File: src/rtl/systolic_pq_kv.sv
// Systolic key/value priority queue: N cells, each with an input (IB) and
// output (OB) slot; odd/even cells sort on alternating phases.
module systolic_pq_kv #(
   parameter int QUEUE_SIZE = 8,
   parameter int KEY_WIDTH  = 16,
   parameter int VAL_WIDTH  = 16,
   parameter int MIN_FIRST  = 1,
   localparam int CW = $clog2(2 * QUEUE_SIZE + 1)
) (
   input  logic                 CLK,
   input  logic                 RSTn,
   input  logic                 i_flush,
   input  logic                 i_push,
   input  logic                 i_pop,
   input  logic [KEY_WIDTH-1:0] i_key,
   input  logic [VAL_WIDTH-1:0] i_val,
   output logic                 o_top_valid,
   output logic [KEY_WIDTH-1:0] o_top_key,
   output logic [VAL_WIDTH-1:0] o_top_val,
   output logic [CW-1:0]        o_count,
   output logic                 o_full,
   output logic                 o_empty,
   output logic                 o_push_ready,
   output logic                 o_busy,
   output logic                 o_push_drop,
   output logic                 o_pop_drop
);

   localparam int N = QUEUE_SIZE;
   localparam logic [CW-1:0] CAP = CW'(2 * N);

   logic [N-1:0]         ib_v, ob_v, n_ib_v, n_ob_v;
   logic [KEY_WIDTH-1:0] ib_k [N];
   logic [KEY_WIDTH-1:0] ob_k [N];
   logic [KEY_WIDTH-1:0] n_ib_k [N];
   logic [KEY_WIDTH-1:0] n_ob_k [N];
   logic [VAL_WIDTH-1:0] ib_d [N];
   logic [VAL_WIDTH-1:0] ob_d [N];
   logic [VAL_WIDTH-1:0] n_ib_d [N];
   logic [VAL_WIDTH-1:0] n_ob_d [N];

   logic          phase, n_phase;
   logic [CW-1:0] count, n_count;
   logic          push_drop, pop_drop;
   logic          n_push_drop, n_pop_drop;

   logic [N-1:0] r1, r2, r3, act;
   logic do_push, do_pop, top_v;
   logic op_rep, op_ins, op_psh, op_pop, op_acc;

   function automatic logic better(
      input logic                 av,
      input logic [KEY_WIDTH-1:0] ak,
      input logic                 bv,
      input logic [KEY_WIDTH-1:0] bk
   );
      logic r;
      r = 1'b0;
      if (av) begin
         if (!bv)
            r = 1'b1;
         else if (MIN_FIRST != 0)
            r = (ak < bk);
         else
            r = (ak > bk);
      end
      return r;
   endfunction

   // Rule enables are evaluated for every cell regardless of phase
   always_comb begin
      r1 = '0;
      r2 = '0;
      r3 = '0;
      for (int i = 0; i < N; i++)
         r1[i] = better(ib_v[i], ib_k[i], ob_v[i], ob_k[i]);
      for (int i = 0; i < N - 1; i++) begin
         r2[i] = better(ob_v[i+1], ob_k[i+1], ob_v[i], ob_k[i]);
         r3[i] = ib_v[i] && !ib_v[i+1];
      end
   end

   assign o_busy       = |(r1 | r2 | r3);
   assign o_full       = (count == CAP);
   assign o_empty      = (count == '0);
   assign o_push_ready = !ib_v[0] && !o_full;
   assign o_count      = count;
   assign o_push_drop  = push_drop;
   assign o_pop_drop   = pop_drop;
   assign o_top_valid  = ob_v[0];
   assign o_top_key    = ob_v[0] ? ob_k[0] : '0;
   assign o_top_val    = ob_v[0] ? ob_d[0] : '0;

   // Pops are judged on the visible head so o_count always equals
   // the number of valid slots, even mid-sort.
   always_comb begin
      do_push     = i_push && !i_flush;
      do_pop      = i_pop && !i_flush;
      top_v       = ob_v[0];
      op_rep      = do_push && do_pop && top_v;
      op_ins      = do_push && do_pop && !top_v;
      op_psh      = do_push && !do_pop && o_push_ready;
      op_pop      = do_pop && !do_push && top_v;
      n_push_drop = do_push && !do_pop && !o_push_ready;
      n_pop_drop  = do_pop && !top_v;
      op_acc      = op_rep || op_ins || op_psh || op_pop;
   end

   always_comb begin
      act = '0;
      for (int i = 0; i < N; i++)
         act[i] = (1'(i) == phase) && !((i == 0) && op_acc);
   end

   always_comb begin
      n_ib_v  = ib_v;
      n_ob_v  = ob_v;
      n_ib_k  = ib_k;
      n_ob_k  = ob_k;
      n_ib_d  = ib_d;
      n_ob_d  = ob_d;
      n_count = count;
      n_phase = ~phase;
      for (int i = 0; i < N; i++) begin
         if (act[i]) begin
            if (r1[i]) begin
               n_ib_v[i] = ob_v[i];
               n_ib_k[i] = ob_k[i];
               n_ib_d[i] = ob_d[i];
               n_ob_v[i] = ib_v[i];
               n_ob_k[i] = ib_k[i];
               n_ob_d[i] = ib_d[i];
            end else if (r2[i]) begin
               n_ob_v[i]         = ob_v[(i+1)%N];
               n_ob_k[i]         = ob_k[(i+1)%N];
               n_ob_d[i]         = ob_d[(i+1)%N];
               n_ob_v[(i+1)%N]   = ob_v[i];
               n_ob_k[(i+1)%N]   = ob_k[i];
               n_ob_d[(i+1)%N]   = ob_d[i];
            end else if (r3[i]) begin
               n_ib_v[(i+1)%N]   = 1'b1;
               n_ib_k[(i+1)%N]   = ib_k[i];
               n_ib_d[(i+1)%N]   = ib_d[i];
               n_ib_v[i]         = 1'b0;
            end
         end
      end
      if (op_rep || op_ins) begin
         n_ob_v[0] = 1'b1;
         n_ob_k[0] = i_key;
         n_ob_d[0] = i_val;
      end
      if (op_pop)
         n_ob_v[0] = 1'b0;
      if (op_psh) begin
         n_ib_v[0] = 1'b1;
         n_ib_k[0] = i_key;
         n_ib_d[0] = i_val;
      end
      if (op_ins || op_psh)
         n_count = count + CW'(1);
      else if (op_pop)
         n_count = count - CW'(1);
      if (i_flush) begin
         n_ib_v  = '0;
         n_ob_v  = '0;
         n_count = '0;
         n_phase = 1'b0;
      end
   end

   always_ff @(posedge CLK or negedge RSTn) begin
      if (!RSTn) begin
         ib_v      <= '0;
         ob_v      <= '0;
         phase     <= 1'b0;
         count     <= '0;
         push_drop <= 1'b0;
         pop_drop  <= 1'b0;
         for (int i = 0; i < N; i++) begin
            ib_k[i] <= '0;
            ob_k[i] <= '0;
            ib_d[i] <= '0;
            ob_d[i] <= '0;
         end
      end else begin
         ib_v      <= n_ib_v;
         ob_v      <= n_ob_v;
         phase     <= n_phase;
         count     <= n_count;
         push_drop <= n_push_drop;
         pop_drop  <= n_pop_drop;
         for (int i = 0; i < N; i++) begin
            ib_k[i] <= n_ib_k[i];
            ob_k[i] <= n_ob_k[i];
            ib_d[i] <= n_ib_d[i];
            ob_d[i] <= n_ob_d[i];
         end
      end
   end

endmodule
File: config.mk
export PLATFORM = ihp-sg13g2
export DESIGN_NAME = systolic_pq_kv
export DESIGN_NICKNAME = d
export VERILOG_FILES = /design/src/rtl/systolic_pq_kv.sv
export SDC_FILE = /design/constraint.sdc
export NUM_CORES = 2
export LEC_CHECK = 0
export ABC_AREA = 1
export BUFFER_PORTS_ARGS = -buffer_cell sg13g2_buf_4
export CAP_MARGIN = 20
export CORE_AREA = 20 20 426 429
export DETAILED_ROUTE_END_ITERATION = 6
export DIE_AREA = 0 0 446 449
export PLACE_DENSITY = 0.65
export REMOVE_ABC_BUFFERS = 1
export SETUP_SLACK_MARGIN = 0.3
export SLEW_MARGIN = 25
export SYNTH_ARGS = -nofsm -noshare
export SYNTH_HDL_FRONTEND = slang
export SYNTH_SLANG_ARGS = --single-unit
File: constraint.sdc
create_clock -name CLK -period 1.5 [get_ports CLK]
set_input_delay 0.225 -clock CLK [delete_from_list [all_inputs] [get_ports CLK]]
set_output_delay 0.225 -clock CLK [all_outputs]
set_load 0.02 [all_outputs]
# --- Yosys cells after proc, flatten, opt, wreduce, memory -nomap -nowiden ---
# Cells that the tools add are included.
totals:
  ff_bits: 536
  inputBits: 37
  word_cells: 362
classes:
  n_addsub: 2
  magnitude_cmp: 15
  eq_ne: 2
  muxes: 246
  bitwise: 3
  n_reduce_logical: 54
op_table:
  columns: ["operator", "count"]
  rows:
  - ["two-way mux 16 bit", 98]
  - ["two-way mux 32 bit", 42]
  - ["< comparator 16 bit", 15]
  - ["two-way mux 2 bit", 35]
  - ["two-way mux 1 bit", 66]
  - ["logical AND 1 bit", 20]
  - ["two-way mux 8 bit", 2]
  - ["bitwise OR 8 x 7 -> 8 bit", 2]
  - ["logical NOT 1 bit", 15]
  - ["two-way mux 5 bit", 3]
  - ["nonzero test 3 bit", 3]
  - ["nonzero test 4 bit", 2]
  - ["OR reduction 8 bit", 1]
  - ["AND reduction 2 bit", 3]
  - ["nonzero test 2 bit", 3]
  - ["adder 5 x 1 -> 5 bit, second input constant", 1]
  - ["equality test 5 bit, second input constant", 1]
  - ["logical NOT 5 bit", 1]
  - ["nonzero test 5 bit", 1]
  - ["subtractor 5 x 1 -> 5 bit, second input constant", 1]
  - ["logical OR 1 bit", 4]
  - ["!= test 4 x 3 -> 1 bit, second input constant", 1]
  - ["AND reduction 3 bit", 1]
  - ["inverter 1 bit", 1]

# --- Depth between registers and ports, before layout ---
logic_depth:
  ltp_word: 37
  ltp_mapped: 27
  mapped_depth_nobuf: 24

# --- Worst setup path after synthesis ---
# Ideal clock, no wire load.
synth_timing:
  kind: "reg2out"
  from: "register ob_k[50] (netlist name)"
  to: "output port o_busy"
  arrival_time_ns: 1.510
  setup_slack_ns: -0.235
  stages_incl_launch_ff: 25
  path_cell_list: "dfrbpq_1 -> buf_16 -> nor2_2 -> a21oi_1 -> nand2_1 -> nand2_2 -> nand2_1 -> nand2_2 -> nand2_2 -> nand2_2 -> nand2_1 -> nand2_2 -> nand2_2 -> nand2_2 -> nand2_1 -> nand2_2 -> nand2_2 -> a21oi_1 -> buf_4 -> nor2_1 -> buf_4 -> buf_8 -> nand2_1 -> nor2_1 -> nand3_1"
synth_via:
  elab_chain_cells: 6
  word_cells_on_any_way: 12
synth_rtl:
  columns: ["item", "line", "rtl"]
  rows:
  - ["start, declared", "34", "logic [KEY_WIDTH-1:0] ob_k [N];"]
  - ["start signal, assigned by index", "195", "ob_k[i] <= n_ob_k[i];"]
  - ["< comparator 16 bit", "63", "r = (ak < bk);"]
  - ["two-way mux 1 bit", "60", "if (!bv)"]
  - ["two-way mux 1 bit", "59", "if (av) begin"]
  - ["bitwise OR 8 x 7 -> 8 bit (*) (2 in series)", "83", "assign o_busy = |(r1 | r2 | r3);"]
  - ["OR reduction 8 bit (*)", "83", null]
  - ["end, declared", "24", "output logic o_busy,"]
# Mark *: on every way between the ends. The rest lies on a longest branch, timed or not.

# --- Worst setup path in the final report ---
layout_timing:
  from: "register ob_k[33] (netlist name)"
  to: "register ib_d[28] (netlist name)"
layout_via:
  elab_chain_cells: 8
  word_cells_on_any_way: 11
layout_rtl:
  columns: ["item", "line", "rtl"]
  rows:
  - ["< comparator 16 bit", "63", null]
  - ["two-way mux 1 bit", "60", null]
  - ["two-way mux 1 bit", "59", null]
  - ["two-way mux 16 bit", "133", "end else if (r2[i]) begin"]
  - ["two-way mux 16 bit (*)", "126", "if (r1[i]) begin"]
  - ["two-way mux 32 bit (*)", "125", "if (act[i]) begin"]
  - ["two-way mux 16 bit", "126", null]
  - ["two-way mux 32 bit (*)", "125", null]
  - ["end signal, assigned by index", "196", "ib_d[i] <= n_ib_d[i];"]
  - ["end, declared", "37", "logic [VAL_WIDTH-1:0] ib_d [N];"]
# Marked as above.
# A chain may end at the register's enable or synchronous reset.

==> metrics <==
reg2reg path depth=37; fillers=9405; post-DP HPWL=123 mm; antenna violations before repair=0; Crit path max-delay family=buffers and inverters; Avg Inst Size Synth=about 13 sq um; worst-case hold path end point=ib_k[123]; Synth Flop Type=dfrbpq_1; TritonRoute pass-1 iters=5; Final Max Tran Viols=0; Setup Viol. Count Final=~520; DR iter-0 viols=1681; status=finished, violations left; top cells by area, synth=dfrbpq_1 36%, nand2_1 13%, nor2_1 9.1%; Tmin final=~2.5 ns; VDD IR max=25.9 mV; Crit. End Element=register; critical hold path startpoint=i_key[11]; # IOs=81; WP depth=37; DRC violations left=0; max-capacitance violation count=0; CP arrival=between 2 and 3 ns; Synth Register Bits=about 540; Metal3 WL=67.3 mm; total CTS buffers=84; worst path bufs/invs=17; FF/Latch Area=0.0263 sq mm; die area=0.200 sq mm; Cells after Synth=5620; RePlAce Congestion=0.484; Synth cell types=36; drt wl/cell=22.6 um; pins over their fanout limit=1; final instance area=about 0.089 sq mm; CTS tree=done; Root Driver=buf_16; failing checks=fanout limit, setup timing; Cell Area, Placed=0.0799 sq mm; grt ovf=0; Metal4 WL post-DR=5.55 mm; remaining antenna violation count=0; fin crit share=1.68; number of global-route vias before repair=38500; Clock transition at path regs=approximately 0.020 ns; P_leak=5.32 uW; CP Launch Point=ob_k[33]; Slowest cell on crit path=dfrbpq_2; max incr delay on CP=about 0.18 ns; later-pin clock latency in the skew report=approximately 0.34 ns; largest net degree at the start of global routing=17; most area-hungry cell type in the Yosys netlist=dfrbpq_1; area of the multi-input gates=between 0.03 and 0.04 sq mm; P&R area growth vs syn=20.4%; crit path kind=register to register; fin nets=approximately 6900; tap cells=0; share of layout cells above drive strength 1=0.228; Chip Width=about 450 um; Clock Skews=0.00863 ns; Metal2 WL=81.8 mm; most used cell, CP=nand2_2; worst r2r dst=ib_d[28]; Post-CTS Hold Fix Bufs=0; startpoint types=register; PwrDens=about 670 mW/mm^2; row cnt=107; Worst R2R Setup Slack=-1.01 ns; Final Hold Viols=0; Seq/Total Area, Yosys=0.356; Post-Syn Area=between 0.07 and 0.08 sq mm; Die H=449 um; clock sinks=536; CP max FO=7; Setup TNS=-223.48 ns; first-pass GRT wire length=approximately 240 mm; Max Used Layer=Metal5; ANT cells=0; Routed WL=approximately 150 mm; Port Buffers=80; FMAX=between 300 and 400 MHz; Req. time, crit path=about 1.7 ns; CTS max path bufs=3; Min-Delay Path Depth=3; vias per cell=5.63; yosys warns=1; total power=59500 uW; Worst-Margin Slew=between 0.4 and 0.5 ns; type of the worst min-delay path=input port to register; initial core utilization=0.449; Slew headroom=0.834; core outline area=0.164 sq mm; post-synth top area share=0.356; RSZ-0062 raised after global routing=yes; Tot GR Track Use=0.0976; post-route setup slack=-1.01 ns; r2r startpoint=ob_k[33]; H-tree Lvls=4; vias post-DR=a little under 40000
[worst max-delay path by stage]
stage | to | slack [ns]
after detailed placement | o_busy | -0.59
after CTS | o_busy | -0.92
after global routing | ib_k[21] | -1.18
after floorplan | ob_d[64] | -9.48
final | ib_d[28] | -1.01
after global placement | o_busy | -0.59
[through the flow]
| stage | instances | hold slack, ns | worst slack, ns | util |
|---|---|---|---|---|
| 2_1_floorplan | 5092 | 0.266 | -9.48 | - |
| 3_3_place_gp | 6663 | 0.276 | -0.593 | 0.487 |
| 3_5_place_dp | 6664 | 0.277 | -0.591 | 0.487 |
| 4_1_cts | 6810 | 0.0191 | -0.922 | 0.525 |
| 5_1_grt | 6843 | 0.00915 | -1.18 | 0.541 |
| 6_report | 6843 | 0.0968 | -1.01 | 0.541 |
[placed cells by master (no fill, tap or decap), types with 163 or more instances in the layout]
| cell | n |
|---|---|
| a21oi_1 | 170 |
| a22oi_1 | 197 |
| buf_1 | 1000 |
| buf_2 | 214 |
| buf_4 | 163 |
| buf_8 | 228 |
| dfrbpq_1 | 515 |
| inv_1 | 347 |
| nand2_1 | 1231 |
| nand2_2 | 296 |
| nand3_1 | 431 |
| nor2_1 | 802 |
| nor2_2 | 236 |
| nor2b_1 | 199 |
[worst reg2reg max path, delay by kind of cell, from the launching register on]
kind | cells | stage delay (ns)
flops | 1 | 0.18
simple gates | 20 | 0.96
buf+inv | 17 | 1.28
[routing by layer]
| metal | track usage | vias up |
|---|---|---|
| Metal4 | 0.000495 | 8 |
| Metal5 | 0 | - |
| Metal3 | 0.160 | 884 |
| Metal1 | - | 20500 |
| Metal2 | 0.236 | 17100 |
[power breakdown]
part / switching [uW] / internal (uW)
sequential: 2180 / 24900
clock: 4590 / 9380
combinational: 9780 / 8640
[registers in the layout (all words and copies together) (netlist names), 5 cells and up]
name / count
ib_v: 8
ib_d: 128
ob_d: 128
ob_v: 8
o_count: 5
ib_k: 128
ob_k: 128
[Yosys cell counts, drive strengths merged (3+ instances only)]
| library cell | count |
|---|---|
| and3 | 3 |
| a22oi | 197 |
| nand2 | 1527 |
| dfrbpq | 536 |
| nand2b | 82 |
| a21oi | 204 |
| nor2 | 1038 |
| a221oi | 9 |
| buf | 528 |
| inv | 446 |
| nor4 | 19 |
| nand4 | 12 |
| nor3 | 179 |
| nand3 | 431 |
| nor2b | 249 |
| xnor2 | 6 |
| nand3b | 6 |
| o21ai | 145 |
[kinds of logic after synthesis]
logic type,share of synthesized area
xor gates and xnor gates,0.00118
buffers and inverters,0.171
AOI/OAI and AO/OA,0.0744
DFF,0.356
and+or+nand+nor,0.397
[layout make-up]
cell class | count | share of cell area
flip-flops and latches | 536 | 0.296
inverters | 446 | 0.0322
multi-input cells | 4110 | 0.406
repair buffers | 1654 | 0.216
clock buffers | 97 | 0.0496
[timing repair]
action,in CTS,in global routing
endpoints found under the setup margin,567,569
pin swaps,45,121
resized for setup,244,340
setup buffers,49,33
(Power assumes the default switching activity.)
